--- src/rtl/snake_engine.sv ---
// snake_engine
//   Snake game core: keeps the snake body, applies one move per tick, detects
//   wall and self collisions, grows on eating and places new food from a
//   10-bit LFSR.
//
// Ports
//   clk                        system clock, all state on rising edge
//   rst                        asynchronous active-high reset
//   tick                       one-cycle move strobe (RUNNING only)
//   dir_in / dir_valid         requested direction UP=00 DOWN=01 RIGHT=10 LEFT=11
//   start                      start (INITIAL) / restart (DIE) strobe
//   food_x, food_y             food cell
//   snake_x_1dim, snake_y_1dim segment i at bits [5i+4:5i], i=0 is the head;
//                              inactive segments read 0
//   snake_length               active segment count
//   game_state                 RUNNING=00 DIE=01 INITIAL=10
//
// Build option
//   SNAKE_WRAP_EN  defined: the head wraps to the opposite edge, no wall death.
//                  undefined: leaving the grid kills the snake.
//
// States
//   ST_INITIAL | snake parked at its reset position, waiting for start
//   ST_RUNNING | ticks move the snake
//   ST_DIE     | collision seen, body frozen, waiting for start
module snake_engine #(
  parameter int GRID_W   = 32,
  parameter int GRID_H   = 24,
  parameter int INIT_LEN = 3,
  parameter int MAX_LEN  = 63
) (
  input  logic         clk,
  input  logic         rst,
  input  logic         tick,
  input  logic [1:0]   dir_in,
  input  logic         dir_valid,
  input  logic         start,
  output logic [4:0]   food_x,
  output logic [4:0]   food_y,
  output logic [319:0] snake_x_1dim,
  output logic [319:0] snake_y_1dim,
  output logic [5:0]   snake_length,
  output logic [1:0]   game_state
);

  localparam int NSEG = 64;

  localparam logic [1:0] DIR_UP    = 2'b00;
  localparam logic [1:0] DIR_DOWN  = 2'b01;
  localparam logic [1:0] DIR_RIGHT = 2'b10;
  localparam logic [1:0] DIR_LEFT  = 2'b11;

  localparam int         HEAD_X0   = 16;
  localparam logic [4:0] HEAD_Y0   = 5'd12;
  localparam logic [4:0] FOOD_X0   = 5'd24;
  localparam logic [4:0] FOOD_Y0   = 5'd12;
  localparam logic [9:0] LFSR_SEED = 10'h2A5;

  typedef enum logic [1:0] {
    ST_RUNNING = 2'b00,
    ST_DIE     = 2'b01,
    ST_INITIAL = 2'b10
  } state_t;

  state_t state, state_nx;

  logic [4:0] seg_x [NSEG];
  logic [4:0] seg_y [NSEG];
  logic [5:0] len;
  logic [1:0] dir_applied;
  logic [1:0] dir_pending;
  logic       place_pend;
  logic [9:0] lfsr;

  logic       move;
  logic       move_ok;
  logic       restart;
  logic       wall;
  logic       eat;
  logic       grow;
  logic       self_hit;
  logic       collide;
  logic       dir_opposite;
  logic [4:0] nx;
  logic [4:0] ny;
  logic [4:0] cand_x;
  logic [4:0] cand_y;
  logic       cand_busy;

  function automatic logic [4:0] init_seg_x(int i);
    return (i < INIT_LEN) ? 5'(HEAD_X0 - i) : 5'd0;
  endfunction

  function automatic logic [4:0] init_seg_y(int i);
    return (i < INIT_LEN) ? HEAD_Y0 : 5'd0;
  endfunction

  // ---------------------------------------------------------------- FSM
  always_ff @(posedge clk or posedge rst) begin
    if (rst) state <= ST_INITIAL;
    else     state <= state_nx;
  end

  always_comb begin
    state_nx = state;
    case (state)
      ST_INITIAL: if (start)          state_nx = ST_RUNNING;
      ST_RUNNING: if (tick && collide) state_nx = ST_DIE;
      ST_DIE:     if (start)          state_nx = ST_INITIAL;
      default:                        state_nx = ST_INITIAL;
    endcase
  end

  assign game_state = state;
  assign move       = (state == ST_RUNNING) && tick;
  assign restart    = (state == ST_DIE) && start;

  // ---------------------------------------------------------- next head
  always_comb begin
    nx   = seg_x[0];
    ny   = seg_y[0];
    wall = 1'b0;
    case (dir_pending)
      DIR_UP: begin
        if (seg_y[0] == 5'd0) begin
`ifdef SNAKE_WRAP_EN
          ny = 5'(GRID_H - 1);
`else
          wall = 1'b1;
`endif
        end else begin
          ny = seg_y[0] - 5'd1;
        end
      end
      DIR_DOWN: begin
        if (seg_y[0] == 5'(GRID_H - 1)) begin
`ifdef SNAKE_WRAP_EN
          ny = 5'd0;
`else
          wall = 1'b1;
`endif
        end else begin
          ny = seg_y[0] + 5'd1;
        end
      end
      DIR_RIGHT: begin
        if (seg_x[0] == 5'(GRID_W - 1)) begin
`ifdef SNAKE_WRAP_EN
          nx = 5'd0;
`else
          wall = 1'b1;
`endif
        end else begin
          nx = seg_x[0] + 5'd1;
        end
      end
      default: begin
        if (seg_x[0] == 5'd0) begin
`ifdef SNAKE_WRAP_EN
          nx = 5'(GRID_W - 1);
`else
          wall = 1'b1;
`endif
        end else begin
          nx = seg_x[0] - 5'd1;
        end
      end
    endcase
  end

  // The tail only vacates its cell when the snake does not grow, so it
  // counts as an obstacle only on an eating move.
  always_comb begin
    eat      = !place_pend && !wall && (nx == food_x) && (ny == food_y);
    self_hit = 1'b0;
    for (int i = 0; i < NSEG; i++) begin
      if (((i + 1 < int'(len)) || (eat && (i + 1 == int'(len)))) &&
          (seg_x[i] == nx) && (seg_y[i] == ny))
        self_hit = 1'b1;
    end
  end

  assign collide = wall || self_hit;
  assign move_ok = move && !collide;
  assign grow    = move_ok && eat && (len < 6'(MAX_LEN));

  // ------------------------------------------------------ food placement
  // Rows 24..31 of the raw LFSR field fold back onto rows 16..23.
  assign cand_x = lfsr[4:0];
  assign cand_y = (lfsr[9:5] >= 5'd24) ? (lfsr[9:5] - 5'd8) : lfsr[9:5];

  // The candidate is checked against the body as it will be after this
  // cycle, so a move and a placement may share the same cycle.
  always_comb begin
    int keep;
    keep = (move_ok && !grow) ? int'(len) - 1 : int'(len);
    cand_busy = move_ok && (nx == cand_x) && (ny == cand_y);
    for (int i = 0; i < NSEG; i++) begin
      if ((i < keep) && (seg_x[i] == cand_x) && (seg_y[i] == cand_y))
        cand_busy = 1'b1;
    end
  end

  // Opposite of the last applied move: same axis bit, different sign bit.
  assign dir_opposite = (dir_in[1] == dir_applied[1]) && (dir_in[0] != dir_applied[0]);

  // ------------------------------------------------------------ datapath
  always_ff @(posedge clk or posedge rst) begin
    if (rst) begin
      lfsr        <= LFSR_SEED;
      dir_applied <= DIR_RIGHT;
      dir_pending <= DIR_RIGHT;
      place_pend  <= 1'b0;
      len         <= 6'(INIT_LEN);
      food_x      <= FOOD_X0;
      food_y      <= FOOD_Y0;
      for (int i = 0; i < NSEG; i++) begin
        seg_x[i] <= init_seg_x(i);
        seg_y[i] <= init_seg_y(i);
      end
    end else begin
      // x^10 + x^7 + 1, free-running
      lfsr <= {lfsr[8:0], lfsr[9] ^ lfsr[6]};
      if (restart) begin
        dir_applied <= DIR_RIGHT;
        dir_pending <= DIR_RIGHT;
        place_pend  <= 1'b0;
        len         <= 6'(INIT_LEN);
        food_x      <= FOOD_X0;
        food_y      <= FOOD_Y0;
        for (int i = 0; i < NSEG; i++) begin
          seg_x[i] <= init_seg_x(i);
          seg_y[i] <= init_seg_y(i);
        end
      end else begin
        if (move) dir_applied <= dir_pending;
        if (move_ok) begin
          // The whole array shifts; the growth tail is simply old seg[len-1]
          // landing at seg[len].
          for (int i = NSEG - 1; i > 0; i--) begin
            seg_x[i] <= seg_x[i-1];
            seg_y[i] <= seg_y[i-1];
          end
          seg_x[0] <= nx;
          seg_y[0] <= ny;
          if (grow) len <= len + 6'd1;
        end
        // eat requires !place_pend, so these two never collide
        if (move_ok && eat) begin
          place_pend <= 1'b1;
        end else if (place_pend && !cand_busy) begin
          food_x     <= cand_x;
          food_y     <= cand_y;
          place_pend <= 1'b0;
        end
        if (dir_valid && !dir_opposite) dir_pending <= dir_in;
      end
    end
  end

  // ------------------------------------------------------------- outputs
  assign snake_length = len;

  always_comb begin
    snake_x_1dim = '0;
    snake_y_1dim = '0;
    for (int i = 0; i < NSEG; i++) begin
      if (i < int'(len)) begin
        snake_x_1dim[5*i +: 5] = seg_x[i];
        snake_y_1dim[5*i +: 5] = seg_y[i];
      end
    end
  end

endmodule

--- config.mk ---
export PLATFORM = ihp-sg13g2
export DESIGN_NAME = snake_engine
export DESIGN_NICKNAME = d
export VERILOG_FILES = /design/src/rtl/snake_engine.sv
export SDC_FILE = /design/constraint.sdc
export NUM_CORES = 2
export LEC_CHECK = 0
export BUFFER_PORTS_ARGS = -buffer_cell sg13g2_buf_2
export CAP_MARGIN = 10
export CORE_MARGIN = 30
export CORE_UTILIZATION = 30
export DETAILED_ROUTE_END_ITERATION = 8
export HOLD_SLACK_MARGIN = 0.08
export MAX_ROUTING_LAYER = Metal4
export REMOVE_ABC_BUFFERS = 1
export SKIP_LAST_GASP = 1
export SLEW_MARGIN = 20
export SYNTH_ARGS = -nofsm -noshare
export SYNTH_HDL_FRONTEND = slang
export SYNTH_SLANG_ARGS = --single-unit
--- constraint.sdc ---
create_clock -name clk -period 21.1 [get_ports clk]
set_input_delay 0 -clock clk [delete_from_list [all_inputs] [get_ports clk]]
set_output_delay 0 -clock clk [all_outputs]
set_load 0.005 [all_outputs]
=== Yosys cells after proc, flatten, opt, wreduce, memory -nomap -nowiden ===
Index checks and enable logic that the tools add are counted.

* Register bits after elaboration: 673
* Latch bits: 0
* RAM bits: 0
* ROM bits: 0
* Input bits: 7
* Output and inout port bits: 658
* Word-level logic and storage cells: 1311
* Memories: 0

* Add/subtract/negate cells: 7
* $mul: 0
* Div/mod/pow operators: 0
* Magnitude comparators: 129
* Eq/ne operators: 333
* Shifts and indexed selects: 0
* Multiplexer cells: 290
* Bitwise logic cells: 1
* Reductions and logical operators: 415

{| class="wikitable"
|+ Operators by type and width
! cell !! number
|-
| $eq 5x5->1 || 258
|-
| $mux 320 || 4
|-
| $lt 7x32->1 const A || 32
|-
| $mux 5 || 137
|-
| $lt 6x32->1 const A || 16
|-
| $logic_and 1x1->1 || 332
|-
| $lt 5x32->1 const A || 8
|-
| $eq 6x6->1 const A || 32
|-
| $lt 6x6->1 const A || 31
|-
| $mux 1 || 134
|-
| $lt 4x32->1 const A || 4
|-
| $eq 5x6->1 const A || 16
|-
| $lt 5x6->1 const A || 16
|-
| $lt 3x32->1 const A || 2
|-
| $logic_or 1x1->1 || 63
|-
| $eq 4x6->1 const A || 8
|-
| $lt 4x6->1 const A || 8
|-
| $lt 1x32->1 const A || 1
|-
| $lt 2x32->1 const A || 1
|-
| $mux 32 || 1
|-
| $eq 3x6->1 const A || 4
|-
| $lt 3x6->1 const A || 4
|-
| $pmux 5 s2 || 2
|-
| $mux 6 || 3
|-
| other kinds (29) || 58
|}

=== Longest topological paths before layout ===
* Depth after elaboration: 154
* Gate-level depth with buffers: 33
* Mapped depth without buffers: 20

=== Least setup slack after synthesis ===
Ideal clock, no wire load.

* Path type: flip-flop to flip-flop
* From: register seg_y[317] (netlist name)
* To: register food_y[1]
* Setup time: 0.125 ns
* Arrival time: 3.427 ns
* Slack: 17.549 ns
* Cell stages (with the launch flop): 32
* Cells stage by stage: dfrbpq_1 > buf_8 > buf_8 > nor2b_1 > buf_8 > a22oi_1 > buf_4 > o21ai_1 > buf_4 > nand2_2 > buf_8 > buf_16 > buf_16 > xnor2_1 > a221oi_1 > a22oi_1 > nor4_2 > nand4_1 > or3_1 > buf_8 > nor2_1 > buf_2 > xnor2_1 > a221oi_1 > or4_1 > or4_1 > a221oi_1 > nand4_1 > buf_4 > buf_16 > or2_1 > a21oi_2

* Longest elaborated chain between the ends: 153
* Elaborated cells on any way between the ends: 665
* Classes of those cells: add/sub: 2; order compare: 64; eq/ne: 68; mux: 134; reduce/logical: 397

{| class="wikitable"
|+ Ends and longest elaborated chain
! item !! line !! RTL
|-
| start, declared || 68 || <nowiki>logic [4:0] seg_y [NSEG];</nowiki>
|-
| start signal, assigned by index || 219 || <nowiki>seg_y[i] <= init_seg_y(i);</nowiki>
|-
| start signal, assigned by index || 233 || <nowiki>seg_y[i] <= init_seg_y(i);</nowiki>
|-
| start signal, assigned by index || 242 || <nowiki>seg_y[i] <= seg_y[i-1];</nowiki>
|-
| branches (longest 152 deep; another with $add 5x1->5) || - ||
|-
| $reduce_and 2->1 (no line) (*) || - ||
|-
| end signal, assigned || 253 || <nowiki>food_y <= cand_y;</nowiki>
|-
| end, declared || 39 || <nowiki>output logic [4:0] food_y,</nowiki>
|}

Mark *: on every way between the ends.
A chain may end at the register's enable or synchronous reset.

=== Final worst setup path ===
* From: register dir_pending[1]
* To: register food_y[2]

* Longest elaborated chain between the ends: 152
* Elaborated cells on any way between the ends: 726
* Classes of those cells: order compare: 64; eq/ne: 133; mux: 131; reduce/logical: 398

{| class="wikitable"
|+ Ends and longest elaborated chain
! item !! line !! RTL
|-
| start, declared || 71 || <nowiki>logic [1:0] dir_pending;</nowiki>
|-
| start signal, assigned || 256 || <nowiki>if (dir_valid && !dir_opposite) dir_pending <= dir_in;</nowiki>
|-
| $eq 2x1->1, or another cell as far along || 123 || <nowiki>case (dir_pending)</nowiki>
|-
| $reduce_or 2->1 (no line) / $pmux 1 s3 (equally long branches) || - ||
|-
| $pmux 5 s2 / $logic_not 1->1 (equally long branches) || 123, 174 ||
|-
| $eq 5x5->1 / $logic_and 1x1->1 (equally long branches) || 174 || <nowiki>eat = !place_pend && !wall && (nx == food_x) && (ny == food_y);</nowiki>
|-
| $logic_and 1x1->1 (2 in series) || 174 ||
|-
| $logic_and 1x1->1 || 177 || <nowiki>if (((i + 1 < int'(len)) || (eat && (i + 1 == int'(len)))) &&</nowiki>
|-
| $logic_or 1x1->1 || 177 ||
|-
| $logic_and 1x1->1 || 177 ||
|-
| (+71 left out) || - ||
|-
| $mux 32 || 196 || <nowiki>keep = (move_ok && !grow) ? int'(len) - 1 : int'(len);</nowiki>
|-
| $lt 1x32->1 || 199 || <nowiki>if ((i < keep) && (seg_x[i] == cand_x) && (seg_y[i] == cand_y))</nowiki>
|-
| $logic_and 1x1->1 (2 in series) || 199 ||
|-
| $mux 1 (64 in series) || 199 ||
|-
| $logic_not 1->1 || 251 || <nowiki>end else if (place_pend && !cand_busy) begin</nowiki>
|-
| $logic_and 1x1->1 || 251 ||
|-
| $reduce_bool 2->1 (no line) || - ||
|-
| $reduce_and 2->1 (no line) (*) || - ||
|}

Mark *: on every way between the ends. The rest lies on a longest branch, timed or not.

==> results.md <==
- Core occupancy in the finished layout: between 30% and 40%
- CTS Root Cell: buf_16
- Max-fanout violation count: 1
- Leak: 13.5 uW
- Share of cells above drive strength 1: 10.6%
- Fmax: between 100 and 150 MHz
- Synth cell types: 39
- Crit path largest cell delay: around 0.57 ns
- Power, Total: around 5600 uW
- Cells after Synth: ~7000
- Initial antenna violation count: 0
- Fin crit share: between 30% and 40%
- Synth cell count leaders: buf_1 (886), xnor2_1 (812), o21ai_1 (800), nand3_1 (761), dfrbpq_1 (663)
- Unrepaired setup endpoints after global routing: no
- Worst Skew: approximately 0.17 ns
- Row cnt: around 150
- Cell taking the most area after synthesis: dfrbpq_1
- Switching Share: between 30% and 40%
- Metal2 WL: approximately 160000 um
- Post-CTS Resized: 0
- Post-synth top area share: a little over a third
- Max VDD drop: ~3300 uV
- DP Wirelength: 321000 um
- CTS max path bufs: 3
- Residual DRC count: 5
- Core ar.: 310000 sq um
- Count of final hold-check violations: 0
- Seq pwr share: approximately two fifths
- DR WL Metal4: approximately 34000 um
- Post-Layout Cell Count: around 7500
- GRT Util Overall: ~17%
- DR vias: between 50000 and 60000
- Via density: about 7.5
- Initial Utilization: between 30% and 40%
- Violated checks: design-rule violations, max-fanout violations
- CTS Hold Bufs: 8
- Fin area: a little over 100000 sq um
- Max Cap Viol: 0
- Power Dens Cells: 55.4 nW/um^2
- Psw: 2140 uW
- Post-CTS Setup Repair Bufs: 0
- Final setup fails: 0
- Clk slew on worst S/H paths: ~0.030 ns
- Top-count cell post-synth: buf_1
- #FFs+latches synth: 663
- Crit-path max FO: 8
- Metal3 wire length: about 190000 um
- Comb power frac: around 39%
- Kind of start point of the critical path: register
- Die area: 383000 sq um
- Boundary pin count: 665
- Drt first-iter violations: approximately 6500
- Area contributors post-synth: dfrbpq_1 (35%), xnor2_1 (13%), o21ai_1 (7.8%)
- Critical Path RT: ~21 ns
- Placer congestion estimate: between 0.8 and 0.9
- Nets: between 7000 and 8000
- Largest net degree at the start of global routing: 17
- Worst Hold Class: reg -> reg
- Max H-tree Level: 4
- # diodes: 0
- Dpl cells: between 7000 and 8000
- Int Power: 3470 uW
- Mean area per synthesized cell: ~13 sq um
- Cell Area, Placed: between 90000 and 100000 sq um
- Total grt overflow: 0
- Min Tclk post-route: between 6 and 7 ns
- I/O Buffers: 654
- Tapcells: 0
- Slew @ Worst Pin: roughly 1.5 ns
- First-pass GRT wire length: roughly 500000 um
- Setup TNS: 0 ns
- Status: complete, but fails checks
- Mapped Area: 93600 sq um
- Crit path DAT: 7.11 ns
- Prevailing post-synth register cell: dfrbpq_1
- Max-slew violations: 0
- Vias in the first global route: about 52000
- Antenna-violating nets left: 0
- Crit path top cell by count: buf_1
- Clock share of power: between 20% and 30%
- Die height: approximately 620 um
- Worst Setup End Kind: register
- Clock Sinks: about 660
- Routed WL: 383000 um
- CTS tree: built
- DR WL/cell: ~50 um
- Slowest cell on the critical path: a221oi_1
- Drt pass-1 iters: 9
- Crit path kind: reg -> reg
- Clk Latency, worst-skew pair: approximately 0.54 ns
- CTS Buf Count: 100
- Seq/Total Area, Yosys: a little over a third
- Synthesis Warnings: 1
- Layout overhead on the synthesized area: 8.54%
- Max-slew headroom: 38.9%
- Die width: between 600 and 700 um
- Filler cells: 20600
## layer usage
layer   up-vias  track usage (%)  share of wire [%]
Metal5        -                -                  0
Metal4        0            0.666                8.9
Metal3     4333             21.7                 49
Metal2    27500             27.6                 42
Metal1    24300                -                  -
## layout make-up
class                      instances  area [sq um]  area share [%]
timing repair buffer            1489         12100            11.9
clock inverter                     1          5.44         0.00536
multi-input combinational       4587         48300            47.5
inverter                         657          3580            3.52
sequential                       663         32500            32.0
clock buffer                     113          5130            5.04
tie                               10          72.6          0.0714
## flip-flops by register name, indices dropped and copies added (netlist names)
signal / flops
dir_applied: 2
seg_y: 315
lfsr: 10
game_state: 2
food_x: 5
place_pend: 1
dir_pending: 2
food_y: 5
snake_length: 6
seg_x: 315
## logic make-up after synthesis
logic type,count (synthesis),share of synthesized area [%]
AND/OR/NAND/NOR,2344,22.6
buffers and inverters,1715,13.7
XOR/XNOR,1125,17.4
AO/OA/AOI/OAI,1100,11.2
flip-flops,663,34.7
multiplexers,18,0.349
other,1,0.00775
## worst max-delay path, delay by kind of cell, from the launching register on
| kind | cells | cell delay (ns) |
|---|---|---|
| simple gates | 11 | 2.32 |
| xor+xnor | 2 | 0.31 |
| flops | 1 | 0.19 |
| mux | 1 | 0.16 |
| buf+inv | 10 | 2.50 |
| compound gates | 6 | 1.18 |
## cell usage in the layout, fill, tap and decap left out, drive strengths merged, types with 108 or more instances in the layout
cell	netlist	layout
buf	1058	1594
xnor2	812	812
o21ai	800	800
nand3	761	761
dfrbpq	663	663
inv	657	658
nor2	493	493
nor3	381	381
xor2	313	313
nand4	204	204
a21oi	170	170
and2	140	140
nand2	135	135
nor4	108	108
## power by group through the flow
| stage | clock [uW] | combinational (uW) | sequential, uW |
|---|---|---|---|
| after floorplan | 0 | 1660 | 2240 |
| final | 1210 | 2200 | 2210 |
| after global placement | 0 | 2050 | 2210 |
| after global routing | 1240 | 2310 | 2220 |
| after detailed placement | 0 | 2080 | 2210 |
| after CTS | 1190 | 2100 | 2200 |
## stage by stage
stage	setup WS, ns	hold slack (ns)
final	14.23	0.262
after global routing	14.01	0.222
after CTS	14.52	0.185
after detailed placement	14.56	0.193
after global placement	14.73	0.190
after floorplan	-3.06	0.0762
## worst paths after layout
check	endpoint	slack [ns]	cells past startpoint	startpoint
worst max-delay path	food_y[2]$_DFFE_PP1P_	14.23	30	dir_pending[1]$_DFFE_PP1P_
worst min-delay path	seg_y[49]$_DFFE_PP0P_	0.26	2	seg_y[54]$_DFFE_PP0P_
worst max register to register	food_y[2]$_DFFE_PP1P_	14.23	30	dir_pending[1]$_DFFE_PP1P_
worst min register to register	seg_y[49]$_DFFE_PP0P_	0.26	2	seg_y[54]$_DFFE_PP0P_
max in group asynchronous	seg_y[75]$_DFFE_PP0P_	18.20	13	rst
min in group asynchronous	seg_y[132]$_DFFE_PP0P_	0.36	3	rst
(Power assumes the default switching activity.)
